$ cat src/rtl/tuser_sequencer.sv
// tuser_sequencer: walks a (row, col, cin) image scan after a configuration
// handshake and emits one tuser beat per position. The first beat of each
// job carries the configuration; later beats carry the position flags that
// the pad filter and conv datapath consume. The output is a single
// registered slice, so beats go out back to back when the consumer is ready.
module tuser_sequencer #(
    parameter int KW_MAX    = 7,
    parameter int SW_MAX    = 4,
    parameter int BITS_COLS = 10,
    parameter int BITS_CIN  = 10,
    parameter int BITS_ROWS = 10,
    localparam int KW2_MAX  = KW_MAX / 2,
    localparam int BITS_KW2 = $clog2(KW2_MAX + 1),
    localparam int BITS_SW  = $clog2(SW_MAX)
) (
    input  logic                 aclk,
    input  logic                 areset,
    input  logic                 aclken,
    input  logic                 cfg_valid,
    output logic                 cfg_ready,
    input  logic [BITS_KW2-1:0]  cfg_kw2,
    input  logic [BITS_SW-1:0]   cfg_sw_1,
    input  logic [BITS_COLS-1:0] cfg_cols_1,
    input  logic [BITS_CIN-1:0]  cfg_cin_1,
    input  logic [BITS_ROWS-1:0] cfg_rows_1,
    output logic                 cfg_error,
    output logic                 m_valid,
    input  logic                 m_ready,
    output logic [BITS_KW2-1:0]  m_kw2,
    output logic [BITS_SW-1:0]   m_sw_1,
    output logic                 m_is_config,
    output logic                 m_is_cin_last,
    output logic                 m_is_col_1_k2,
    output logic                 m_is_col_valid,
    output logic                 m_last,
    output logic                 busy
);

    typedef enum logic [1:0] {
        IDLE = 2'd0,
        CFG  = 2'd1,
        RUN  = 2'd2
    } state_t;

    // A configuration is usable only if the kernel and stride fit the build
    // and the image is at least as wide as the kernel.
    function automatic logic cfg_legal(
        input logic [BITS_KW2-1:0]  kw2,
        input logic [BITS_SW-1:0]   sw_1,
        input logic [BITS_COLS-1:0] cols_1
    );
        if (int'(kw2) > KW2_MAX) begin
            cfg_legal = 1'b0;
        end else if (int'(sw_1) >= SW_MAX) begin
            cfg_legal = 1'b0;
        end else if (int'(cols_1) < 2 * int'(kw2)) begin
            cfg_legal = 1'b0;
        end else begin
            cfg_legal = 1'b1;
        end
    endfunction

    state_t                state_q, state_d;
    logic [BITS_KW2-1:0]   kw2_q, kw2_d;
    logic [BITS_SW-1:0]    sw_1_q, sw_1_d;
    logic [BITS_COLS-1:0]  cols_1_q, cols_1_d;
    logic [BITS_CIN-1:0]   cin_1_q, cin_1_d;
    logic [BITS_ROWS-1:0]  rows_1_q, rows_1_d;
    logic [BITS_CIN-1:0]   cin_cnt_q, cin_cnt_d;
    logic [BITS_COLS-1:0]  col_cnt_q, col_cnt_d;
    logic [BITS_ROWS-1:0]  row_cnt_q, row_cnt_d;
    logic [BITS_SW-1:0]    ph_q, ph_d;
    logic                  m_valid_q, m_valid_d;
    logic [BITS_KW2-1:0]   m_kw2_q, m_kw2_d;
    logic [BITS_SW-1:0]    m_sw_1_q, m_sw_1_d;
    logic                  m_is_config_q, m_is_config_d;
    logic                  m_is_cin_last_q, m_is_cin_last_d;
    logic                  m_is_col_1_k2_q, m_is_col_1_k2_d;
    logic                  m_is_col_valid_q, m_is_col_valid_d;
    logic                  m_last_q, m_last_d;
    logic                  cfg_error_q, cfg_error_d;
    logic                  cfg_ready_q, cfg_ready_d;
    logic                  busy_q, busy_d;

    // Flags of the beat at the current counter position, and the counter
    // values that follow it.
    logic                  cin_last_s, col_last_s, row_last_s;
    logic                  col_1_k2_s, col_valid_s, last_s;
    logic [BITS_CIN-1:0]   cin_adv_s;
    logic [BITS_COLS-1:0]  col_adv_s;
    logic [BITS_ROWS-1:0]  row_adv_s;
    logic [BITS_SW-1:0]    ph_adv_s;

    // Decode the beat at the counter position and compute the next position
    // (cin fastest, then col, then row; stride phase restarts every row).
    always_comb begin
        cin_last_s  = (cin_cnt_q == cin_1_q);
        col_last_s  = (col_cnt_q == cols_1_q);
        row_last_s  = (row_cnt_q == rows_1_q);
        col_1_k2_s  = (kw2_q != {BITS_KW2{1'b0}}) &&
                      (col_cnt_q == (cols_1_q - BITS_COLS'(kw2_q)));
        col_valid_s = (ph_q == {BITS_SW{1'b0}});
        last_s      = cin_last_s && col_last_s && row_last_s;
        cin_adv_s   = cin_cnt_q;
        col_adv_s   = col_cnt_q;
        row_adv_s   = row_cnt_q;
        ph_adv_s    = ph_q;
        if (cin_last_s) begin
            cin_adv_s = {BITS_CIN{1'b0}};
            if (col_last_s) begin
                col_adv_s = {BITS_COLS{1'b0}};
                ph_adv_s  = {BITS_SW{1'b0}};
                if (row_last_s) begin
                    row_adv_s = {BITS_ROWS{1'b0}};
                end else begin
                    row_adv_s = row_cnt_q + BITS_ROWS'(1'b1);
                end
            end else begin
                col_adv_s = col_cnt_q + BITS_COLS'(1'b1);
                if (ph_q == sw_1_q) begin
                    ph_adv_s = {BITS_SW{1'b0}};
                end else begin
                    ph_adv_s = ph_q + BITS_SW'(1'b1);
                end
            end
        end else begin
            cin_adv_s = cin_cnt_q + BITS_CIN'(1'b1);
        end
    end

    // FSM next state and output-slice loading; a new beat is loaded only
    // when the slice is empty or its current beat is being taken.
    always_comb begin
        state_d          = state_q;
        kw2_d            = kw2_q;
        sw_1_d           = sw_1_q;
        cols_1_d         = cols_1_q;
        cin_1_d          = cin_1_q;
        rows_1_d         = rows_1_q;
        cin_cnt_d        = cin_cnt_q;
        col_cnt_d        = col_cnt_q;
        row_cnt_d        = row_cnt_q;
        ph_d             = ph_q;
        m_valid_d        = m_valid_q;
        m_kw2_d          = m_kw2_q;
        m_sw_1_d         = m_sw_1_q;
        m_is_config_d    = m_is_config_q;
        m_is_cin_last_d  = m_is_cin_last_q;
        m_is_col_1_k2_d  = m_is_col_1_k2_q;
        m_is_col_valid_d = m_is_col_valid_q;
        m_last_d         = m_last_q;
        cfg_error_d      = 1'b0;
        cfg_ready_d      = cfg_ready_q;
        busy_d           = busy_q;

        case (state_q)
            IDLE: begin
                if (cfg_valid) begin
                    kw2_d    = cfg_kw2;
                    sw_1_d   = cfg_sw_1;
                    cols_1_d = cfg_cols_1;
                    cin_1_d  = cfg_cin_1;
                    rows_1_d = cfg_rows_1;
                    if (cfg_legal(cfg_kw2, cfg_sw_1, cfg_cols_1)) begin
                        state_d          = CFG;
                        cfg_ready_d      = 1'b0;
                        busy_d           = 1'b1;
                        cin_cnt_d        = {BITS_CIN{1'b0}};
                        col_cnt_d        = {BITS_COLS{1'b0}};
                        row_cnt_d        = {BITS_ROWS{1'b0}};
                        ph_d             = {BITS_SW{1'b0}};
                        m_valid_d        = 1'b1;
                        m_kw2_d          = cfg_kw2;
                        m_sw_1_d         = cfg_sw_1;
                        m_is_config_d    = 1'b1;
                        m_is_cin_last_d  = 1'b0;
                        m_is_col_1_k2_d  = 1'b0;
                        m_is_col_valid_d = 1'b0;
                        m_last_d         = 1'b0;
                    end else begin
                        cfg_error_d = 1'b1;
                    end
                end else begin
                    state_d = IDLE;
                end
            end
            CFG, RUN: begin
                if (m_ready) begin
                    if ((state_q == RUN) && m_last_q) begin
                        // Final beat taken: the job is complete.
                        state_d     = IDLE;
                        m_valid_d   = 1'b0;
                        busy_d      = 1'b0;
                        cfg_ready_d = 1'b1;
                    end else begin
                        state_d          = RUN;
                        m_valid_d        = 1'b1;
                        m_kw2_d          = kw2_q;
                        m_sw_1_d         = sw_1_q;
                        m_is_config_d    = 1'b0;
                        m_is_cin_last_d  = cin_last_s;
                        m_is_col_1_k2_d  = col_1_k2_s;
                        m_is_col_valid_d = col_valid_s;
                        m_last_d         = last_s;
                        cin_cnt_d        = cin_adv_s;
                        col_cnt_d        = col_adv_s;
                        row_cnt_d        = row_adv_s;
                        ph_d             = ph_adv_s;
                    end
                end else begin
                    state_d = state_q;
                end
            end
            default: begin
                state_d     = IDLE;
                m_valid_d   = 1'b0;
                busy_d      = 1'b0;
                cfg_ready_d = 1'b1;
            end
        endcase
    end

    // State, configuration, counters and output slice; reset wins over the
    // clock enable, otherwise everything holds while aclken is low.
    always_ff @(posedge aclk) begin
        if (areset) begin
            state_q          <= IDLE;
            kw2_q            <= {BITS_KW2{1'b0}};
            sw_1_q           <= {BITS_SW{1'b0}};
            cols_1_q         <= {BITS_COLS{1'b0}};
            cin_1_q          <= {BITS_CIN{1'b0}};
            rows_1_q         <= {BITS_ROWS{1'b0}};
            cin_cnt_q        <= {BITS_CIN{1'b0}};
            col_cnt_q        <= {BITS_COLS{1'b0}};
            row_cnt_q        <= {BITS_ROWS{1'b0}};
            ph_q             <= {BITS_SW{1'b0}};
            m_valid_q        <= 1'b0;
            m_kw2_q          <= {BITS_KW2{1'b0}};
            m_sw_1_q         <= {BITS_SW{1'b0}};
            m_is_config_q    <= 1'b0;
            m_is_cin_last_q  <= 1'b0;
            m_is_col_1_k2_q  <= 1'b0;
            m_is_col_valid_q <= 1'b0;
            m_last_q         <= 1'b0;
            cfg_error_q      <= 1'b0;
            cfg_ready_q      <= 1'b1;
            busy_q           <= 1'b0;
        end else if (aclken) begin
            state_q          <= state_d;
            kw2_q            <= kw2_d;
            sw_1_q           <= sw_1_d;
            cols_1_q         <= cols_1_d;
            cin_1_q          <= cin_1_d;
            rows_1_q         <= rows_1_d;
            cin_cnt_q        <= cin_cnt_d;
            col_cnt_q        <= col_cnt_d;
            row_cnt_q        <= row_cnt_d;
            ph_q             <= ph_d;
            m_valid_q        <= m_valid_d;
            m_kw2_q          <= m_kw2_d;
            m_sw_1_q         <= m_sw_1_d;
            m_is_config_q    <= m_is_config_d;
            m_is_cin_last_q  <= m_is_cin_last_d;
            m_is_col_1_k2_q  <= m_is_col_1_k2_d;
            m_is_col_valid_q <= m_is_col_valid_d;
            m_last_q         <= m_last_d;
            cfg_error_q      <= cfg_error_d;
            cfg_ready_q      <= cfg_ready_d;
            busy_q           <= busy_d;
        end
    end

    assign cfg_ready      = cfg_ready_q;
    assign cfg_error      = cfg_error_q;
    assign busy           = busy_q;
    assign m_valid        = m_valid_q;
    assign m_kw2          = m_kw2_q;
    assign m_sw_1         = m_sw_1_q;
    assign m_is_config    = m_is_config_q;
    assign m_is_cin_last  = m_is_cin_last_q;
    assign m_is_col_1_k2  = m_is_col_1_k2_q;
    assign m_is_col_valid = m_is_col_valid_q;
    assign m_last         = m_last_q;

endmodule

$ cat config.mk
export PLATFORM = ihp-sg13g2
export DESIGN_NAME = tuser_sequencer
export DESIGN_NICKNAME = d
export VERILOG_FILES = /design/src/rtl/tuser_sequencer.sv
export SDC_FILE = /design/constraint.sdc
export NUM_CORES = 1
export LEC_CHECK = 0
export ABC_CLOCK_PERIOD_IN_PS = 3300
export BUFFER_PORTS_ARGS = -buffer_cell sg13g2_buf_2
export CAP_MARGIN = 5
export CORE_MARGIN = 22
export CORE_UTILIZATION = 42
export CTS_BUF_LIST = sg13g2_buf_2
export DETAILED_ROUTE_END_ITERATION = 7
export GPL_TIMING_DRIVEN = 1
export SYNTH_ARGS = -nofsm -noshare
export SYNTH_HDL_FRONTEND = slang
export SYNTH_SLANG_ARGS = --single-unit
$ cat constraint.sdc
create_clock -name aclk -period 3.3 [get_ports aclk]
set_input_delay 0 -clock aclk [delete_from_list [all_inputs] [get_ports aclk]]
set_output_delay 0 -clock aclk [all_outputs]
set_load 0.05 [all_outputs]
==> impl_metrics.env, run 1 <==
export IMPL_intPower_mw=1.55
export IMPL_cts_buffer_depth=2
export IMPL_netlist_instances=531
export IMPL_period_needed_ns=1.96
export IMPL_tns_ns=0
export IMPL_synthTopCellsByArea="dfrbpq_1, nand2_1, a21oi_1"
export IMPL_wl_per_cell_um=21.0
export IMPL_cts_resized=0
export IMPL_setup_ws_ns=1.34
export IMPL_p_leak_nw=637
export IMPL_cp_num_cells=8
export IMPL_die_area_um2=34500
export IMPL_synth_top_area_share=0.471
export IMPL_synthDistinctLibCells=36
export IMPL_start_kind="register"
export IMPL_syn_area_per_cell_um2=15.9
export IMPL_die_y_um=186
export IMPL_synth_top_area_cell="dfrbpq_1"
export IMPL_port_buffers=51
export IMPL_taps=0
export IMPL_swShare=0.189
export IMPL_hold_viol_final=0
export IMPL_place_congestion=0.498
export IMPL_dpl_cell_count=651
export IMPL_ir_drop_mv=4.25
export IMPL_n_fill_cell=1156
export IMPL_fin_worst_skew_ns=0.0154
export IMPL_crit_path_frequent_cell="buf_1"
export IMPL_numCtsBuffers=17
export IMPL_drc_errors=0
export IMPL_grt_use_total=0.0621
export IMPL_seqPwrFrac=0.711
export IMPL_clk_latency_ns=0.35
export IMPL_status="complete, but fails checks"
export IMPL_p_comb_frac=0.108
export IMPL_die_width_um=186
export IMPL_areaGrowthSynthToFinish_pct=20.6
export IMPL_violations="fanout limit"
export IMPL_routed_wl_um=15300
export IMPL_worstMarginPinSlew_ns=0.435
export IMPL_post_cts_setup_buffer_count=0
export IMPL_cp_num_buf_inv=5
export IMPL_slowest_delay_ns=0.38
export IMPL_drtIter0Drc=189
export IMPL_max_cap_viol_count=0
export IMPL_worstSetupEndpointType="register"
export IMPL_yosysWarnings=1
export IMPL_io_pins=52
export IMPL_worst_ep_arrival_time_ns=2.19
export IMPL_totalPowerFinal_mw=1.91
export IMPL_net_switching_power_uw=363
export IMPL_overflow=0
export IMPL_netlist_area_um2=8420
export IMPL_num_vias=3998
export IMPL_cts_sinks=81
export IMPL_seq_area_frac_synth=0.471
export IMPL_final_layout_size_suffix_gt1_frac=0.113
export IMPL_pwr_share_clk=0.181
export IMPL_max_freq_mhz=511
export IMPL_power_density_nw_per_um2=188
export IMPL_cp_required_ns=3.53
export IMPL_num_rows=37
export IMPL_max_slew_margin=0.827
export IMPL_ctsHoldBuffers=45
export IMPL_layoutNonFillerInstCount=728
export IMPL_register_area_um2=3970
export IMPL_dr_pass1_iters=4
export IMPL_pre_cts_ws_ns=1.45
export IMPL_cts_max_level=4
export IMPL_diodes=0
export IMPL_critical_path_class="reg2reg"
export IMPL_setup_violations_final=0
export IMPL_slew_violations=0
export IMPL_hold_path_class="in2reg"
export IMPL_synth_seq_cells=81
export IMPL_nets=754
export IMPL_hold_path_cell_count=4
export IMPL_rr_worst_depth=8
export IMPL_critical_path_slowest_cell="dlygate4sd3_1"
export IMPL_grt_pass1_wl_um=24600
export IMPL_grt_pass1_vias=4037
export IMPL_rsz0062_at_grt="no"
export IMPL_critPathTopFamily="buffers and inverters"
export IMPL_grt_max_degree=17
export IMPL_path_max_fanout=8
export IMPL_post_route_period_util=0.593
export IMPL_clk_root_buffer_cell="buf_2"
export IMPL_clkSlewWorstSetupHoldPaths_ns=0.08
export IMPL_place_area_um2=9190
export IMPL_cts_tree="built"
export IMPL_antenna_found_initial=0
export IMPL_ant_nets=0
export IMPL_multi_input_area_um2=3920
export IMPL_critical_path_cell_chain="buf_1 > nor4_1 > buf_1 > buf_1 > buf_1 > nand2_1 > a21oi_1 > dlygate4sd3_1"
export IMPL_initial_core_util=0.427
export IMPL_dp_hpwl_um=11800
export IMPL_via_per_inst=5.49
export IMPL_fin_area_um2=10200
export IMPL_coreArea_um2=19700
export IMPL_drv_fanout=1
==> layout by cell type, fill, tap and decap left out <==
cell | netlist | layout
a21oi_2 | 1 | 1
a221oi_1 | 5 | 5
nor4_1 | 12 | 12
buf_2 | 8 | 68
nand3b_1 | 5 | 5
inv_1 | 7 | 22
or2_1 | 5 | 5
and2_1 | 14 | 14
a22oi_1 | 4 | 4
nand2b_2 | 1 | 1
nand3_1 | 16 | 16
tiehi | 1 | 81
nand2_2 | 3 | 3
dfrbpq_1 | 81 | 81
and4_1 | 4 | 4
buf_1 | 20 | 29
nand4_1 | 12 | 12
and3_1 | 5 | 5
a21o_1 | 3 | 3
or4_1 | 2 | 2
dlygate4sd3_1 | 0 | 45
nor3_1 | 15 | 15
nand2_1 | 92 | 92
nor4_2 | 1 | 1
o21ai_1 | 27 | 27
xor2_1 | 32 | 32
nor2_1 | 34 | 34
nand2b_1 | 13 | 13
mux2_1 | 2 | 2
nor2b_1 | 11 | 11
xnor2_1 | 20 | 20
a21oi_1 | 54 | 54
or3_1 | 1 | 1
nor2_2 | 8 | 8
==> logic make-up after synthesis <==
logic type,Yosys count,synth area share
AOI/OAI and AO/OA,94,0.107
xor gates and xnor gates,52,0.0896
buffers and inverters,47,0.0622
DFF,81,0.471
muxes,2,0.00431
other,1,0.000862
and+or+nand+nor,254,0.265
==> worst min-delay path, delay by kind of cell <==
| family | cells | cell delay, ns |
|---|---|---|
| buf+inv | 2 | 0.43 |
| compound gates | 1 | 0.05 |
| simple gates | 1 | 0.03 |
==> layer usage <==
metal,vias to the layer above,global-route usage,routed length [um]
Metal1,2148,-,-
Metal2,1766,0.158,8320
Metal3,82,0.0968,6550
Metal4,2,0.00119,392
Metal5,-,0,24
==> sequential cells by signal, indices dropped and copies added (netlist names), 10 cells and up <==
register and cells:
cin_1_q 10, cin_cnt_q 10, col_cnt_q 10, cols_1_q 10, row_cnt_q 10, rows_1_q 10
==> power groups by stage <==
stage | clock, mW | sequential, mW | combinational, mW
after global placement | 0 | 1.39 | 0.172
final | 0.346 | 1.36 | 0.207
after floorplan | 0 | 1.40 | 0.130
after CTS | 0.360 | 1.36 | 0.207
after detailed placement | 0 | 1.39 | 0.175
after global routing | 0.394 | 1.36 | 0.229
==> synthesized netlist by cell type <==
cell type and number:
a21o_1 3, a21oi_1 54, a21oi_2 1, a221oi_1 5, a22oi_1 4, and2_1 14
and3_1 5, and4_1 4, buf_1 20, buf_16 1, buf_2 8, buf_4 4
buf_8 7, dfrbpq_1 81, inv_1 7, mux2_1 2, nand2_1 92, nand2_2 3
nand2b_1 13, nand2b_2 1, nand3_1 16, nand3b_1 5, nand4_1 12, nor2_1 34
nor2_2 8, nor2b_1 11, nor3_1 15, nor4_1 12, nor4_2 1, o21ai_1 27
or2_1 5, or3_1 1, or4_1 2, tiehi 1, xnor2_1 20, xor2_1 32
==> area by class of cell <==
class	count	share of cell area
Multi-Input combinational cell	402	0.386
Clock buffer	17	0.0152
Sequential cell	81	0.390
Clock inverter	15	0.00803
Inverter	7	0.00375
Tie cell	81	0.0578
Timing Repair Buffer	125	0.139
==> path summary, 6_finish.rpt <==
path | startpoint | end | slack, ns
worst min-delay path | cfg_cin_1[2] | cin_1_q[2]$_SDFFE_PP0P_ | 0.19
worst max register to register | state_q[1]$_SDFFE_PP0P_ | rows_1_q[7]$_SDFFE_PP0P_ | 1.34
worst min register to register | m_is_config$_SDFFE_PP0P_ | m_is_config$_SDFFE_PP0P_ | 0.31
worst max-delay path | state_q[1]$_SDFFE_PP0P_ | rows_1_q[7]$_SDFFE_PP0P_ | 1.34
==> through the flow <==
| stage | hold slack [ns] | util |
|---|---|---|
| 2_1_floorplan | 0.106 | - |
| 3_3_place_gp | 0.174 | 0.466 |
| 3_5_place_dp | 0.177 | 0.466 |
| 4_1_cts | 0.167 | 0.515 |
| 5_1_grt | 0.136 | 0.515 |
| 6_report | 0.187 | 0.515 |
Power figures use the tool's default switching activity.
==> run 2, diff against run 1 <==
--- a/config.mk
+++ b/config.mk
@@ -5,7 +5,8 @@
 export SDC_FILE = /design/constraint.sdc
 export NUM_CORES = 1
 export LEC_CHECK = 0
-export ABC_CLOCK_PERIOD_IN_PS = 3300
+export ABC_AREA = 1
+export ABC_CLOCK_PERIOD_IN_PS = 1700
 export BUFFER_PORTS_ARGS = -buffer_cell sg13g2_buf_2
 export CAP_MARGIN = 5
 export CORE_MARGIN = 22
==> constraint.sdc (replaced) <==
create_clock -name aclk -period 1.7 [get_ports aclk]
set_input_delay 0 -clock aclk [delete_from_list [all_inputs] [get_ports aclk]]
set_output_delay 0 -clock aclk [all_outputs]
set_load 0.05 [all_outputs]
==> run 2 against run 1 <==
  * The flow still finishes with violations (fanout limit)
  * Total power rose by 110%
  * Fmax rose by 30%
  * Hold slack got worse by 0.13 ns
  * Via count fell by 1.2%
  * First-iteration DRC count rose by 44%
  * Flip-flop and latch count did not move
  * Area after synthesis fell by 6.4%
  * Critical path depth rose by 1
  * Cell count rose by 0.96%
  * Non-clock buffer count fell by 4
  * Wire length rose by 3.8%
  * Critical endpoint is now row_cnt_q[4]$_SDFFE_PP0P_
  * Sequential share of layout area rose by 1.3 points
==> impl_metrics.env, run 2 <==
export IMPL_status="complete, but fails checks"
export IMPL_violations="fanout limit"
export IMPL_drv_fanout=1
export IMPL_wl_metal2_um=8720
export IMPL_clkSlewWorstSetupHoldPaths_ns=0.07
export IMPL_drtIter0Drc=273
export IMPL_die_area_um2=32800
export IMPL_critical_path_cell_chain="xnor2_1 > nand2_1 > nor3_1 > nand4_1 > nand2_1 > nor2b_1 > buf_1 > a21oi_1 > nor3_1"
export IMPL_areaGrowthSynthToFinish_pct=24.8
export IMPL_drc_errors=0
export IMPL_worst_ep_arrival_time_ns=1.71
export IMPL_nets=761
export IMPL_synth_most_common_cell="dfrbpq_1"
export IMPL_max_freq_mhz=662
export IMPL_coreArea_um2=18600
export IMPL_multi_input_area_um2=3410
export IMPL_rsz0062_at_grt="no"
export IMPL_dr_wl_metal3_um=6330
export IMPL_tns_ns=0
export IMPL_netlist_instances=526
export IMPL_r2r_slack_ns=0.19
export IMPL_cts_buffer_depth=2
export IMPL_post_route_period_util=0.889
export IMPL_final_layout_size_suffix_gt1_frac=0.112
export IMPL_timing_rr_start="cols_1_q[6]$_SDFFE_PP0P_"
export IMPL_clk_root_buffer_cell="buf_2"
export IMPL_slew_violations=0
export IMPL_fin_worst_skew_ns=0.0147
export IMPL_grt_pass1_vias=4031
export IMPL_numCtsBuffers=17
export IMPL_synthTopCellsByArea="dfrbpq_1, a21oi_1, nand2_1"
export IMPL_yosysWarnings=1
export IMPL_max_slew_margin=0.896
export IMPL_slowest_delay_ns=0.23
export IMPL_grt_use_total=0.0679
export IMPL_worstSetupEndpointType="register"
export IMPL_clk_latency_ns=0.34
export IMPL_cp_required_ns=1.90
export IMPL_totalPowerFinal_mw=3.94
export IMPL_netlist_area_um2=7880
export IMPL_ant_nets=0
export IMPL_die_width_um=181
export IMPL_worstMarginPinSlew_ns=0.260
export IMPL_setup_violations_final=0
export IMPL_critical_path_slowest_cell="dfrbpq_1"
export IMPL_io_pins=52
export IMPL_overflow=0
export IMPL_utilization=0.529
export IMPL_initial_core_util=0.423
export IMPL_hold_path_class="in2reg"
export IMPL_diodes=0
export IMPL_wl_metal4_um=813
export IMPL_p_leak_nw=583
export IMPL_startpoint="cols_1_q[6]$_SDFFE_PP0P_"
export IMPL_taps=0
export IMPL_synthDistinctLibCells=30
export IMPL_dr_pass1_iters=4
export IMPL_cts_sinks=81
export IMPL_cts_tree="built"
export IMPL_synth_top_area_cell="dfrbpq_1"
export IMPL_critical_path_class="reg2reg"
export IMPL_grt_max_degree=17
export IMPL_antenna_found_initial=0
export IMPL_power_density_nw_per_um2=401
export IMPL_synth_top_area_share=0.503
export IMPL_hold_start="cfg_valid"
export IMPL_ir_drop_mv=4.42
export IMPL_highest_layer="Metal4"
export IMPL_n_fill_cell=1115
export IMPL_wl_per_cell_um=21.6
export IMPL_cts_max_level=4
export IMPL_synthFlopType="dfrbpq_1"
export IMPL_max_cap_viol_count=0
export IMPL_register_area_um2=3970
export IMPL_syn_area_per_cell_um2=15.0
export IMPL_hold_viol_final=0
export IMPL_start_kind="register"
export IMPL_period_needed_ns=1.51
export IMPL_num_vias=3949
export IMPL_mostFrequentLayoutCells="dfrbpq_1, tiehi, inv_1, a21oi_1, buf_2"
export IMPL_seq_area_frac_synth=0.503
export IMPL_port_buffers=51
export IMPL_synth_top_cells_by_count="dfrbpq_1, a21oi_1, inv_1, nand2_1, nor2_1"
export IMPL_num_rows=36
export IMPL_post_cts_setup_buffer_count=0
export IMPL_synth_seq_cells=81
export IMPL_die_y_um=181
export IMPL_path_max_fanout=5
export IMPL_place_congestion=0.501
export IMPL_via_per_inst=5.37
export IMPL_dp_hpwl_um=12200
export IMPL_grt_pass1_wl_um=25600
export IMPL_routed_wl_um=15900
-- run 2: cell type report --
type	instances	area share
inverters	58	0.0323
flip-flops and latches	81	0.403
repair buffers	121	0.134
multi-input cells	362	0.346
clock buffers	17	0.0157
tie cells	81	0.0597
clock inverters	15	0.00830
-- run 2: final timing paths --
path | endpoint | depth (start not counted)
max | row_cnt_q[4]$_SDFFE_PP0P_ | 9
min | cin_1_q[5]$_SDFFE_PP0P_ | 4
max reg2reg | row_cnt_q[4]$_SDFFE_PP0P_ | 9
min reg2reg | rows_1_q[5]$_SDFFE_PP0P_ | 2
-- run 2: stage by stage --
| stage | std cells | setup WS, ns | instance area, um^2 | hold slack, ns |
|---|---|---|---|---|
| after detailed placement | 666 | 0.127 | 8980 | 0.141 |
| after floorplan | 606 | 0.475 | 8460 | 0.0764 |
| final | 735 | 0.189 | 9840 | 0.0603 |
| after global placement | 666 | 0.197 | 8980 | 0.147 |
| after CTS | 735 | 0.0976 | 9820 | 0.0371 |
| after global routing | 735 | 0.00743 | 9840 | 0.0290 |
-- run 2: critical path: cells and delay by family (launching register included) --
family	cells	cell delay [ns]
simple gates	6	0.75
buf+inv	1	0.16
compound gates	1	0.09
flops	1	0.23
xor+xnor	1	0.16
-- run 2: kinds of logic after synthesis --
logic type,share of synthesized area
simple gates,0.208
compound gates,0.145
buf+inv,0.0654
flops,0.503
xor+xnor,0.0773
other cells,0.000921
-- run 2: where the power goes --
| group | switching [mW] | total [mW] | internal (mW) |
|---|---|---|---|
| clock network | 0.437 | 0.659 | 0.221 |
| registers | 0.0510 | 2.73 | 2.68 |
| logic | 0.330 | 0.555 | 0.225 |
| total | 0.818 | 3.94 | 3.12 |
-- run 2: what timing repair did --
item                                    in CTS  in global routing
hold buffers                                37                  0
resized for setup                            0                  2
endpoints found under the setup margin       0                  5
endpoints found under the hold margin       51                  0
-- run 2: routing by layer --
layer	vias up	track usage
Metal1	2105	-
Metal2	1735	0.181
Metal3	109	0.0972
Metal4	0	0.00398
Metal5	-	0
==> run 3, diff against run 2 <==
--- a/config.mk
+++ b/config.mk
@@ -6,14 +6,17 @@
 export NUM_CORES = 1
 export LEC_CHECK = 0
 export ABC_AREA = 1
-export ABC_CLOCK_PERIOD_IN_PS = 1700
+export ABC_CLOCK_PERIOD_IN_PS = 1460
 export BUFFER_PORTS_ARGS = -buffer_cell sg13g2_buf_2
 export CAP_MARGIN = 5
+export CELL_PAD_IN_SITES_DETAIL_PLACEMENT = 1
+export CELL_PAD_IN_SITES_GLOBAL_PLACEMENT = 1
 export CORE_MARGIN = 22
 export CORE_UTILIZATION = 42
 export CTS_BUF_LIST = sg13g2_buf_2
 export DETAILED_ROUTE_END_ITERATION = 7
 export GPL_TIMING_DRIVEN = 1
+export PLACE_DENSITY_LB_ADDON = 0.1
 export SYNTH_ARGS = -nofsm -noshare
 export SYNTH_HDL_FRONTEND = slang
 export SYNTH_SLANG_ARGS = --single-unit
==> constraint.sdc (replaced) <==
create_clock -name aclk -period 1.46 [get_ports aclk]
set_input_delay 0 -clock aclk [delete_from_list [all_inputs] [get_ports aclk]]
set_output_delay 0 -clock aclk [all_outputs]
set_load 0.05 [all_outputs]
==> run 3 against run 2 <==
  * Register-to-register slack worse by 0.13 ns
  * Die area unchanged
  * The run still ends with fanout limit unresolved
  * First-iteration DRC count down 38%
  * Highest routed layer unchanged
  * Sequential power up 16%
  * Worst setup slack worse by 0.13 ns
  * Wire length up 13%
  * Total power up 20%
  * Combinational power up 35%
  * Largest power group unchanged
  * Cell count up 6.1%
  * Utilization up 2.7 points
  * Clock skew about the same
  * Critical path type unchanged
==> impl_metrics.env, run 3 (synthesis results as in run 2) <==
export IMPL_dp_hpwl_um=13500
export IMPL_ant_nets=0
export IMPL_die_y_um=181
export IMPL_routed_wl_um=17900
export IMPL_antenna_found_initial=0
export IMPL_mostFrequentLayoutCells="tiehi, buf_2, inv_1, a21oi_1, buf_1"
export IMPL_pre_cts_ws_ns=-0.0526
export IMPL_slew_violations=0
export IMPL_via_per_inst=5.12
export IMPL_cts_buffer_depth=2
export IMPL_multi_input_area_um2=3510
export IMPL_period_needed_ns=1.41
export IMPL_taps=0
export IMPL_final_common_cell="tiehi"
export IMPL_coreArea_um2=18600
export IMPL_worst_ep_arrival_time_ns=1.62
export IMPL_status="complete, but fails checks"
export IMPL_worstMarginPinSlew_ns=0.213
export IMPL_nets=806
export IMPL_fin_worst_skew_ns=0.0150
export IMPL_cts_max_level=4
export IMPL_n_fill_cell=1324
export IMPL_max_freq_mhz=712
export IMPL_place_area_um2=9110
export IMPL_die_area_um2=32800
export IMPL_setup_violations_final=0
export IMPL_port_buffers=51
export IMPL_num_vias=3995
export IMPL_cts_tree="built"
export IMPL_hold_viol_final=0
export IMPL_critical_path_class="reg2reg"
export IMPL_clk_root_buffer_cell="buf_2"
export IMPL_wl_per_cell_um=23.0
export IMPL_initial_core_util=0.423
export IMPL_dr_pass1_iters=4
export IMPL_rsz0062_at_grt="yes"
export IMPL_final_layout_size_suffix_gt1_frac=0.165
export IMPL_post_route_period_util=0.963
export IMPL_register_area_um2=4000
export IMPL_hold_path_class="in2reg"
export IMPL_max_cap_viol_count=0
export IMPL_grt_pass1_wl_um=28200
export IMPL_violations="fanout limit"
export IMPL_cts_sinks=81
export IMPL_dpl_cell_count=684
export IMPL_max_slew_margin=0.915
export IMPL_die_width_um=181
export IMPL_diodes=0
export IMPL_overflow=0
export IMPL_start_kind="register"
export IMPL_num_rows=36
export IMPL_grt_use_total=0.0744
export IMPL_ir_drop_mv=4.45
export IMPL_io_pins=52
export IMPL_power_density_nw_per_um2=457
export IMPL_drv_fanout=1
export IMPL_fin_area_um2=10300
export IMPL_grt_max_degree=17
export IMPL_setup_ws_ns=0.0547
export IMPL_layoutNonFillerInstCount=780
export IMPL_path_max_fanout=8
export IMPL_grt_pass1_vias=4321
export IMPL_clk_latency_ns=0.35
export IMPL_p_leak_nw=485
export IMPL_areaGrowthSynthToFinish_pct=31.2
export IMPL_cp_required_ns=1.67
export IMPL_drc_errors=0
export IMPL_place_congestion=0.508
export IMPL_hold_slack_ns=0.0888
export IMPL_drtIter0Drc=169
export IMPL_clkSlewWorstSetupHoldPaths_ns=0.07
export IMPL_worstSetupEndpointType="register"
export IMPL_numCtsBuffers=17
-- run 3: cell count changes in the layout (fill, tap and decap cells not counted), sizes merged --
| cell | previous run | this run |
|---|---|---|
| buf | 101 | 146 |
-- run 3: power breakdown --
group          internal, mW  total (mW)  switching (mW)
clock network         0.258       0.793           0.534
registers              3.12        3.18          0.0580
logic                 0.322       0.752           0.430
-- run 3: area by class of cell --
class                           instances  area share
Clock buffer                           17      0.0149
Clock inverter                         15     0.00789
Sequential cell                        81       0.387
Timing Repair Buffer                  166       0.164
Inverter                               58      0.0307
Tie cell                               81      0.0568
Multi-Input combinational cell        362       0.339
-- run 3: final timing paths --
check	startpoint	end	slack, ns	cells after the start
worst max-delay path	col_cnt_q[9]$_SDFFE_PP0P_	row_cnt_q[8]$_SDFFE_PP0P_	0.05	11
worst min-delay path	cfg_valid	state_q[1]$_SDFFE_PP0P_	0.09	5
worst max register to register	col_cnt_q[9]$_SDFFE_PP0P_	row_cnt_q[8]$_SDFFE_PP0P_	0.05	11
worst min register to register	rows_1_q[9]$_SDFFE_PP0P_	rows_1_q[9]$_SDFFE_PP0P_	0.31	2
-- run 3: per-layer routing --
layer   part of all wire  vias up  track usage  wire, um
Metal1                 -     2199            -         -
Metal2              0.58     1774        0.193     10400
Metal3              0.41       22        0.114      7350
Metal4             0.010        0            0       183
Metal5                 0        -            0         0
-- run 3: stage by stage --
stage	TNS (ns)	power, mW	util
after detailed placement	-0.218	3.84	0.489
after global routing	-0.226	4.92	0.556
after floorplan	0	3.62	-
final	0	4.72	0.556
after CTS	0	4.67	0.538
after global placement	-0.0396	3.82	0.489
-- run 3: repair_timing --
item,CTS,global route
setup buffers,6,22
hold endpoints to repair,43,0
setup endpoints to repair,11,34
gates resized for setup,4,45
hold buffers,37,0
pin swaps,2,14
-- run 3: critical path: stages (launching register included) --
cell and delay [ns]:
dfrbpq_2 0.23, xnor2_1 0.14, nand2_1 0.08, nor3_1 0.10, nand4_1 0.12, buf_2 0.11
nand2_2 0.05, nor2b_2 0.13, buf_8 0.10, buf_1 0.07, a21oi_1 0.06, nor3_1 0.08
